===== src/rtl/dds_pkg.sv =====
// dds_pkg: shared sample width, FIFO defaults, generator type codes and capture FSM states.
package dds_pkg;
  localparam int SAMPLE_W = 12;
  localparam int DEF_FIFO_DEPTH = 16;
  localparam int DEF_ADDR_W = 4;
  localparam logic [SAMPLE_W-1:0] DEF_IDLE_CODE = '0;
  typedef enum logic [1:0] {
    SIG_NONE  = 2'd0,
    SIG_LFM   = 2'd1,
    SIG_TONE  = 2'd2,
    SIG_NOISE = 2'd3
  } sig_type_t;
  typedef enum logic [1:0] {
    IDLE,
    CAPTURE,
    DRAIN
  } state_t;
endpackage


===== src/rtl/sample_output_reg_if.sv =====
// sample_output_reg_if: generator-side capture signals and DAC-side valid/ready stream.
interface sample_output_reg_if import dds_pkg::*; #(
  parameter int DATA_W = SAMPLE_W
) ();
  logic              SIGN_START_CALC;
  logic              SIGN_STOP_CALC;
  logic [DATA_W-1:0] DATA_IN;
  logic              OUT_REG_READY;
  logic [DATA_W-1:0] DAC_DATA;
  logic              DAC_VALID;
  logic              DAC_READY;
  logic              OVERFLOW;
  logic              PROTO_ERR;
  modport master (
    output SIGN_START_CALC, SIGN_STOP_CALC, DATA_IN, DAC_READY,
    input  OUT_REG_READY, DAC_DATA, DAC_VALID, OVERFLOW, PROTO_ERR
  );
  modport slave (
    input  SIGN_START_CALC, SIGN_STOP_CALC, DATA_IN, DAC_READY,
    output OUT_REG_READY, DAC_DATA, DAC_VALID, OVERFLOW, PROTO_ERR
  );
endinterface


===== src/rtl/sample_output_reg_fifo.sv =====
// sample_fifo: sync FIFO whose head is copied into a registered output stage one cycle after it lands.
module sample_fifo import dds_pkg::*; #(
  parameter int DATA_W = SAMPLE_W,
  parameter int DEPTH = DEF_FIFO_DEPTH,
  parameter int AW = DEF_ADDR_W,
  parameter logic [DATA_W-1:0] IDLE_VAL = '0
) (
  input  logic              clk,
  input  logic              rst_n,
  input  logic              push_i,
  input  logic              pop_i,
  input  logic [DATA_W-1:0] din_i,
  output logic [DATA_W-1:0] dout_o,
  output logic              valid_o,
  output logic              full_o,
  output logic [AW:0]       count_o
);
  logic [DATA_W-1:0] mem_q [DEPTH];
  logic [AW-1:0] wr_q, rd_q;
  logic [AW:0] cnt_q;
  logic vld_q, load;
  logic [DATA_W-1:0] dout_q;
  // cnt_q includes the word held in the output stage, so memory holds cnt_q - vld_q words
  assign load = (cnt_q != {{AW{1'b0}}, vld_q}) && (!vld_q || pop_i);
  always_ff @(posedge clk)
    if (push_i) mem_q[wr_q] <= din_i;
  always_ff @(posedge clk or negedge rst_n)
    if (!rst_n) begin
      wr_q <= '0;
      rd_q <= '0;
      cnt_q <= '0;
      vld_q <= 1'b0;
      dout_q <= IDLE_VAL;
    end else begin
      wr_q <= wr_q + AW'(push_i);
      rd_q <= rd_q + AW'(load);
      cnt_q <= cnt_q + (AW+1)'(push_i) - (AW+1)'(pop_i);
      vld_q <= load || (vld_q && !pop_i);
      dout_q <= load ? mem_q[rd_q] : pop_i ? IDLE_VAL : dout_q;
    end
  assign dout_o = dout_q;
  assign valid_o = vld_q;
  assign full_o = cnt_q == (AW+1)'(DEPTH);
  assign count_o = cnt_q;
endmodule


===== src/rtl/sample_output_reg.sv =====
// sample_output_reg: captures generator frames into a FIFO and streams them to the DAC.
// Define OUT_REG_STATS_EN to add FRAME_SAMPLES (accepted samples of the last completed frame).
module sample_output_reg import dds_pkg::*; #(
  parameter int DATA_W = SAMPLE_W,
  parameter int FIFO_DEPTH = DEF_FIFO_DEPTH,
  parameter int ADDR_W = DEF_ADDR_W,
  parameter logic [DATA_W-1:0] IDLE_CODE = DEF_IDLE_CODE
) (
  input logic CLK,
  input logic RESET,
  sample_output_reg_if.slave bus
`ifdef OUT_REG_STATS_EN
  , output logic [31:0] FRAME_SAMPLES
`endif
);
  state_t state_q, state_d;
  logic ready_q, ovf_q, perr_q;
  logic idle_start, capture, pop, push, fifo_full;
  logic [ADDR_W:0] fifo_count;
  assign idle_start = (state_q == IDLE) && bus.SIGN_START_CALC;
  assign capture = idle_start || (state_q == CAPTURE);
  assign pop = bus.DAC_VALID && bus.DAC_READY;
  // a pop on the same edge frees a slot, so a full FIFO still accepts
  assign push = capture && (!fifo_full || pop);
  always_comb
    state_d = (state_q == IDLE) ? (bus.SIGN_START_CALC ? (bus.SIGN_STOP_CALC ? DRAIN : CAPTURE) : IDLE)
            : (state_q == CAPTURE) ? (bus.SIGN_STOP_CALC ? DRAIN : CAPTURE)
            : ((fifo_count == '0) ? IDLE : DRAIN);
  always_ff @(posedge CLK or negedge RESET)
    if (!RESET) begin
      state_q <= IDLE;
      ready_q <= 1'b1;
      ovf_q <= 1'b0;
      perr_q <= 1'b0;
    end else begin
      state_q <= state_d;
      ready_q <= state_d == IDLE;
      ovf_q <= (ovf_q && !idle_start) || (capture && !push);
      perr_q <= (perr_q && !idle_start) || (bus.SIGN_START_CALC && state_q != IDLE);
    end
  sample_fifo #(
    .DATA_W(DATA_W), .DEPTH(FIFO_DEPTH), .AW(ADDR_W), .IDLE_VAL(IDLE_CODE)
  ) u_fifo (
    .clk(CLK), .rst_n(RESET), .push_i(push), .pop_i(pop), .din_i(bus.DATA_IN),
    .dout_o(bus.DAC_DATA), .valid_o(bus.DAC_VALID), .full_o(fifo_full), .count_o(fifo_count)
  );
  assign bus.OUT_REG_READY = ready_q;
  assign bus.OVERFLOW = ovf_q;
  assign bus.PROTO_ERR = perr_q;
`ifdef OUT_REG_STATS_EN
  logic [31:0] n_q, n_d, frame_q;
  assign n_d = (idle_start ? 32'd0 : n_q) + 32'(push);
  always_ff @(posedge CLK or negedge RESET)
    if (!RESET) begin
      n_q <= '0;
      frame_q <= '0;
    end else begin
      n_q <= n_d;
      frame_q <= (capture && bus.SIGN_STOP_CALC) ? n_d : frame_q;
    end
  assign FRAME_SAMPLES = frame_q;
`endif
endmodule


===== src/flat_wrapper.sv =====
// flat-port wrapper written by rule: the top's interface ports become plain ports
module sample_output_reg_flat import dds_pkg::*;
#(
  parameter int DATA_W = SAMPLE_W,
  parameter int FIFO_DEPTH = DEF_FIFO_DEPTH,
  parameter int ADDR_W = DEF_ADDR_W,
  parameter logic [DATA_W-1:0] IDLE_CODE = DEF_IDLE_CODE
)
  (CLK, RESET, bus_SIGN_START_CALC, bus_SIGN_STOP_CALC, bus_DATA_IN, bus_DAC_READY, bus_OUT_REG_READY, bus_DAC_DATA, bus_DAC_VALID, bus_OVERFLOW, bus_PROTO_ERR);
  sample_output_reg_if #(.DATA_W(DATA_W)) bus_i ();
  input logic CLK;
  input logic RESET;
  input wire logic [$bits(bus_i.SIGN_START_CALC)-1:0] bus_SIGN_START_CALC;
  input wire logic [$bits(bus_i.SIGN_STOP_CALC)-1:0] bus_SIGN_STOP_CALC;
  input wire logic [$bits(bus_i.DATA_IN)-1:0] bus_DATA_IN;
  input wire logic [$bits(bus_i.DAC_READY)-1:0] bus_DAC_READY;
  output wire logic [$bits(bus_i.OUT_REG_READY)-1:0] bus_OUT_REG_READY;
  output wire logic [$bits(bus_i.DAC_DATA)-1:0] bus_DAC_DATA;
  output wire logic [$bits(bus_i.DAC_VALID)-1:0] bus_DAC_VALID;
  output wire logic [$bits(bus_i.OVERFLOW)-1:0] bus_OVERFLOW;
  output wire logic [$bits(bus_i.PROTO_ERR)-1:0] bus_PROTO_ERR;
  assign bus_i.SIGN_START_CALC = bus_SIGN_START_CALC;
  assign bus_i.SIGN_STOP_CALC = bus_SIGN_STOP_CALC;
  assign bus_i.DATA_IN = bus_DATA_IN;
  assign bus_i.DAC_READY = bus_DAC_READY;
  assign bus_OUT_REG_READY = bus_i.OUT_REG_READY;
  assign bus_DAC_DATA = bus_i.DAC_DATA;
  assign bus_DAC_VALID = bus_i.DAC_VALID;
  assign bus_OVERFLOW = bus_i.OVERFLOW;
  assign bus_PROTO_ERR = bus_i.PROTO_ERR;
  sample_output_reg #(.DATA_W(DATA_W), .FIFO_DEPTH(FIFO_DEPTH), .ADDR_W(ADDR_W), .IDLE_CODE(IDLE_CODE)) u_core (.CLK(CLK), .RESET(RESET), .bus(bus_i));
endmodule

===== config.mk =====
export PLATFORM = asap7
export DESIGN_NAME = sample_output_reg_flat
export DESIGN_NICKNAME = d
export VERILOG_FILES = /design/src/rtl/dds_pkg.sv /design/src/rtl/sample_output_reg_if.sv /design/src/rtl/sample_output_reg_fifo.sv /design/src/rtl/sample_output_reg.sv /design/src/flat_wrapper.sv
export SDC_FILE = /design/constraint.sdc
export NUM_CORES = 1
export LEC_CHECK = 0
export BUFFER_PORTS_ARGS = -buffer_cell BUFx2_ASAP7_75t_R
export CAP_MARGIN = 25
export CORE_UTILIZATION = 50
export CORNER = BC
export DETAILED_ROUTE_END_ITERATION = 6
export PLACE_DENSITY_LB_ADDON = 0.15
export SYNTH_ARGS = -nofsm -noshare
export SYNTH_HDL_FRONTEND = slang
export SYNTH_SLANG_ARGS = --single-unit

===== constraint.sdc =====
# times in ps, capacitances in fF
create_clock -name CLK -period 280 [get_ports CLK]
set_input_delay 28 -clock CLK [delete_from_list [all_inputs] [get_ports CLK]]
set_output_delay 28 -clock CLK [all_outputs]
set_load 5 [all_outputs]

==> results of run 1 <==
## kinds of logic (layout without fill, tap and decap cells)
family	after synthesis	count (layout)	share of synthesized area, %
AO/OA/AOI/OAI	319	319	22.63
XOR/XNOR	11	11	1.152
adder cells (fa/ha/maj)	1	1	0.1333
other	1	31	0.02857
flip-flops	223	223	44.24
AND/OR/NAND/NOR	379	379	22.20
buffers and inverters	224	288	9.617
## cell type report
type / count / area (µm²)
Fill cell: 1642 / 136.9
Tie cell: 31 / 1.356
Tap cell: 128 / 3.732
Timing Repair Buffer: 116 / 9.331
Clock inverter: 2 / 0.1895
Clock buffer: 47 / 6.197
Multi-Input combinational cell: 710 / 70.61
Inverter: 123 / 5.380
Sequential cell: 223 / 67.74
## flip-flops by register name, indices dropped and copies added (netlist names)
register and count:
u_core.state_q 2, u_core.u_fifo.dout_o 12, u_core.bus.OVERFLOW 1, u_core.u_fifo.wr_q 4
u_core.u_fifo.count_o 5, u_core.u_fifo.mem_q 192, u_core.bus.PROTO_ERR 1, u_core.bus.OUT_REG_READY 1
u_core.u_fifo.valid_o 1, u_core.u_fifo.rd_q 4
## worst reg2reg max path, stage delays in order (launching register included)
cell and delay, ps:
DFFASRHQNx1 50, INVx1 8, OA211x2 39, OR3x1 28, AND2x2 18, NOR2x1 11
FAx1 21, OR4x1 30, INVx1 7, AO21x1 12, XNOR2x2 21
## routing by layer
layer  global-route usage [%]  vias to the layer above
M7                          0                        -
M6                          0                        0
M5                      1.728                        0
M4                      1.573                       52
M3                      18.90                      373
M2                      24.01                     5616
M1                          -                     3935
## power groups by stage
| stage | clock network [W] | logic, W | registers, W |
|---|---|---|---|
| detailed placement | 0 | 0.00234 | 0.00252 |
| global placement | 0 | 0.00234 | 0.00253 |
| CTS | 0.000973 | 0.00237 | 0.00249 |
| floorplan | 0 | 0.00218 | 0.00247 |
| global route | 0.00101 | 0.00248 | 0.00251 |
| finish | 0.000965 | 0.00237 | 0.00248 |
## cells in the final DEF, fill, tap and decap left out, drive strengths merged, types with 8 or more instances in the layout
| cell type | Yosys | routed |
|---|---|---|
| NAND2 | 297 | 297 |
| OA21 | 199 | 199 |
| DFFHQN | 192 | 192 |
| BUF | 101 | 163 |
| INV | 123 | 125 |
| OA211 | 97 | 97 |
| OR4 | 38 | 38 |
| DFFASRHQN | 31 | 31 |
| TIEHI | 1 | 31 |
| NOR2 | 15 | 15 |
| AO221 | 10 | 10 |
| AND2 | 8 | 8 |
| XNOR2 | 8 | 8 |
## final timing paths
| check | start | end | slack (ps) | depth (start not counted) |
|---|---|---|---|---|
| max | u_core.u_fifo.count_o[4] | u_core.u_fifo.count_o[4] | 24 | 10 |
| min | bus_DATA_IN[9] | u_core.u_fifo.mem_q[14][9] | 5 | 4 |
| max reg2reg | u_core.u_fifo.count_o[4] | u_core.u_fifo.count_o[4] | 24 | 10 |
| min reg2reg | u_core.u_fifo.mem_q[11][5] | u_core.u_fifo.mem_q[11][5] | 45 | 2 |
| max in group asynchronous | RESET | u_core.u_fifo.rd_q[3] | 212 | 7 |
| min in group asynchronous | RESET | u_core.bus.OUT_REG_READY | 14 | 7 |
## metrics by stage
step,instances,worst slack (ps)
6_report,1380,23.56
4_1_cts,1378,25.42
5_1_grt,1380,17.43
3_5_place_dp,1283,27.48
2_1_floorplan,1188,0.4499
3_3_place_gp,1283,27.66
## repair_timing
item                       CTS  global route
setup endpoints to repair    0             0
hold endpoints to repair   230            15
hold buffers                46             2
==> run_results.csv, run 1 <==
group,metric,value,unit
status,status,"finished, final reports clean",
placed_design,post_dp_cell_area,154.7,µm²
worst_hold_path,worstHoldPathType,"input pin to flip-flop",
cells_and_area,final_core_util,54.59,%
cells_and_area,nets,1250,
sta,post-route-min-period,256.4,ps
power,p_int,0.003941,W
floorplanning,die_area,380.2,µm²
power,seq_power_share,42.7,%
route,route.m4.wl,213,µm
sta,timing.setup.tns,0,ps
logic_synthesis,synthesis.area,153.1,µm²
floorplanning,die_h,19.50,µm
setup_path,cpMaxStageDelayCell,"DFFASRHQNx1",
clocking,cts_root_buf,"BUFx4",
setup_path,path_cells,"INVx1, OA211x2, OR3x1, AND2x2, NOR2x1, FAx1, OR4x1, INVx1, AO21x1, XNOR2x2",
setup_path,worstPathArrival,317,ps
clocking,cts_tree,"built",
placed_design,port_buffers,32,
grt,grt_max_degree,63,
grt,grt_pass1_wl,4654,µm
sta,fin_crit_sh,91.59,%
setup_path,startpoint_type,"flip-flop",
power,leakagePower,106.2,nW
cells_and_area,area_growth,7.456,%
flow_run,cap_violations,0,
logic_synthesis,yosysMostFrequentCell,"NAND2x1",
clocking,ctsResizeCount,0,
route,top_layer,"M5",
logic_synthesis,post-synth-top-area-fraction,36.56,%
setup_path,critPathTopFamily,"simple AND/OR/NAND/NOR gates",
route,num_vias,9976,
clocking,htreeDepth,1,
setup_path,critPathBufInv,2,
power,p_switching,0.001877,W
setup_path,path_max_fanout,10,
logic_synthesis,ys_ff_latch,223,
floorplanning,core,301.4,µm²
logic_synthesis,synth.avg_cell_area,0.1322,µm²
setup_path,slowest_delay,50,ps
setup_path,required,340,ps
route,antenna_left,0,
route,drt-total-wl,2996,µm
placed_design,post-dp-hpwl,1783,µm
sta,drv_slew,0,
clocking,cts_max_path_buffers,3,
sta,setup_viol,0,
clocking,cts_sinks,223,
sta,max_freq,3900,MHz
logic_synthesis,synth_cells,1158,
cells_and_area,layout-drive-gt1-share,38.82,%
sta,finalHoldViolCount,0,
cells_and_area,final_cell_area,164.5,µm²
clocking,clk_latency,74,ps
setup_path,cpMostUsedCell,"INVx1",
route,post_drt_wl_per_cell,2.171,µm
route,vias_per_cell,7.229,
logic_synthesis,synthFlopType,"DFFHQNx1",
power,peakVddDrop,0.008728,V
grt,grt_pass1_vias,8802,
power,p_comb_share,40.7,%
placed_design,gp_congestion,0.5509,
clocking,cts_made_buffers,27,
floorplanning,start_util,50.80,%
power,p_total,0.005818,W
grt,grt_usage,9.502,%
logic_synthesis,async_flop_share,13.90,%
sta,rsz0062_at_grt,"false",
power,p_per_area,35360,nW/µm²
logic_synthesis,synthTopCellsByCount,"NAND2x1 (297), OA21x2 (199), DFFHQNx1 (192), INVx1 (123), OA211x2 (97)",
power,pwr-share-clk,16.6,%
sta,holdWs,4.908,ps
route,m3_length,1426,µm
sta,clock-skew-final,5.877,ps
cells_and_area,antenna_cells,0,
route,drc,0,
sta,tightest_slew,123.0,ps
sta,maxSlewHeadroom,61.58,%
clocking,cts_setup_buffers,0,
logic_synthesis,synth_cell_types,32,
power,sw_frac_of_total,32.27,%
setup_path,end_kind,"flip-flop",
logic_synthesis,synth.area.top_cells,"DFFHQNx1 (37%), NAND2x1 (17%), OA21x2 (13%), DFFASRHQNx1 (7.7%), OA211x2 (7.4%)",
route,wl_m2,1287,µm
grt,gr-total-overflow,0,
floorplanning,die_x,19.50,µm
route,dr.first_iter.drc_count,168,
logic_synthesis,yosys_warnings,1,
logic_synthesis,yosysTopAreaCell,"DFFHQNx1",
setup_path,crit_type,"flip-flop to flip-flop",
floorplanning,rows,64,
route,drt_first_pass_iters,4,
floorplanning,num_io_pins,33,
clocking,clkTransAtPathRegs,12,ps
logic_synthesis,yosysSeqAreaShare,44.24,%
Power figures use the tool's default switching activity.
==> inputs of run 2 (changes only) <==
MAX_ROUTING_LAYER = M5   (was unset)
==> run 2 against run 1 <==
Global-route usage is 3.0 points higher. Critical endpoint unchanged. First-iteration DRC count is 49% higher. Final cell count is 0.14% higher. Design area rose by 0.26%. Utilization grew 0.14 points. Critical path depth unchanged. Combinational power is essentially flat. Total power increased by 0.65%.
==> run_results.csv, run 2 (same netlist as run 1, synthesis figures left out) <==
group,metric,value,unit
cells_and_area,area_growth,7.732,%
floorplanning,num_io_pins,33,
floorplanning,core,301.4,µm²
worst_hold_path,worstHoldPathType,"input pin to flip-flop",
placed_design,post_dp_cell_area,154.7,µm²
route,vias_per_cell,7.185,
clocking,clkTransAtPathRegs,12,ps
cells_and_area,largest_reg_flops,192,
cells_and_area,antenna_cells,0,
floorplanning,die_h,19.50,µm
placed_design,post-dp-hpwl,1777,µm
clocking,cts_made_buffers,27,
sta,clock-skew-final,5.741,ps
power,p_per_area,35500,nW/µm²
setup_path,required,341,ps
sta,rsz0062_at_grt,"false",
grt,grt_pass1_wl,4687,µm
power,peakVddDrop,0.009185,V
cells_and_area,final_cell_area,165.0,µm²
sta,timing.setup.tns,0,ps
cells_and_area,layout-drive-gt1-share,38.92,%
power,leakagePower,106.6,nW
route,drc,0,
status,status,"finished, final reports clean",
grt,gr-total-overflow,0,
cells_and_area,mostFrequentLayoutCells,"NAND2x1 (297), OA21x2 (199), DFFHQNx1 (192), INVx1 (123), OA211x2 (97)",
route,dr.first_iter.drc_count,250,
cells_and_area,layout_commonest_cell,"NAND2x1",
route,num_vias,9929,
clocking,cts_root_buf,"BUFx4",
cells_and_area,seqCellArea,67.74,µm²
cells_and_area,top_register,"u_core.u_fifo.mem_q",
grt,grt_max_degree,63,
sta,drv_slew,0,
route,route.m4.wl,207,µm
sta,finalHoldViolCount,0,
floorplanning,start_util,50.80,%
sta,post-route-min-period,257.5,ps
cells_and_area,nets,1251,
route,post_drt_wl_per_cell,2.170,µm
placed_design,port_buffers,32,
clocking,htreeDepth,1,
grt,grt_pass1_vias,8819,
flow_run,cap_violations,0,
cells_and_area,num-fill-cells,1626,
clocking,clk_latency,73,ps
worst_hold_path,hold_depth,4,
sta,setup_viol,0,
setup_path,crit_type,"flip-flop to flip-flop",
clocking,cts_sinks,223,
route,m3_length,1428,µm
route,drt_first_pass_iters,4,
sta,maxSlewHeadroom,64.36,%
setup_path,path_max_fanout,10,
clocking,cts_max_path_buffers,3,
sta,fin_crit_sh,91.97,%
floorplanning,rows,64,
grt,grt_usage,12.46,%
cells_and_area,multi_input_area,70.61,µm²
setup_path,startpoint_type,"flip-flop",
sta,tightest_slew,114.0,ps
route,wl_m2,1307,µm
floorplanning,die_x,19.50,µm
route,drt-total-wl,2999,µm
cells_and_area,final_core_util,54.73,%
setup_path,regToRegSetupSlack,22,ps
floorplanning,die_area,380.2,µm²
power,p_total,0.005856,W
clocking,cts_tree,"built",
route,antenna_left,0,
setup_path,end_kind,"flip-flop",
sta,max_freq,3883,MHz
setup_path,worstRegToRegCells,10,
setup_path,worstPathArrival,318,ps
placed_design,gp_congestion,0.5966,
## run 2: metal layers
layer / GRT usage (%) / share of wire, % / up-vias
M6: - / 0 / 0
M1: - / - / 3938
M3: 19.04 / 48 / 372
M5: 1.589 / 1.9 / 0
M7: - / 0 / -
M2: 23.97 / 44 / 5571
M4: 1.910 / 6.9 / 48
## run 2: timing repair
item,CTS,global route
hold buffers,47,2
setup endpoints to repair,0,0
setup buffers,0,0
resized for setup,0,0
endpoints found under the hold margin,230,7
## run 2: critical path, stage by stage, from the launching register on
cell and delay (ps):
DFFASRHQNx1 50, INVx1 8, OA211x2 39, OR3x1 27
AND2x2 18, NOR2x1 11, FAx1 21, OR4x1 30
INVx1 7, AO21x1 12, XNOR2x2 21
## run 2: where the power goes
part           leakage (nW)  switching, W  internal (W)
Combinational          72.4       0.00104       0.00133
Clock                  5.50      0.000429      0.000575
Sequential             28.7      0.000402       0.00208
## run 2: per-stage QoR
stage | hold slack, ps | setup WS (ps) | std cells
5_1_grt | 2.799 | 17.00 | 1382
3_3_place_gp | 40.16 | 27.60 | 1283
6_report | 6.812 | 22.47 | 1382
3_5_place_dp | 39.69 | 26.89 | 1283
4_1_cts | 0.1350 | 25.05 | 1380
2_1_floorplan | 2.208 | 0.4499 | 1188
## run 2: path summary, 6_finish.rpt
check / startpoint / end
min in group asynchronous: RESET / u_core.bus.OUT_REG_READY
setup reg to reg: u_core.u_fifo.count_o[4] / u_core.u_fifo.count_o[4]
setup / recovery: u_core.u_fifo.count_o[4] / u_core.u_fifo.count_o[4]
max in group asynchronous: RESET / u_core.u_fifo.rd_q[1]
hold / removal: bus_DATA_IN[3] / u_core.u_fifo.mem_q[3][3]
hold reg to reg: u_core.u_fifo.mem_q[11][3] / u_core.u_fifo.mem_q[11][3]
## run 2: area by class of cell
type                            count  share of cell area [%]
Clock buffer                       49                   4.039
Clock inverter                      1                 0.04419
Inverter                          123                   3.261
Multi-Input combinational cell    710                   42.81
Sequential cell                   223                   41.06
Tap cell                          128                   2.263
Tie cell                           31                  0.8220
Timing Repair Buffer              117                   5.701
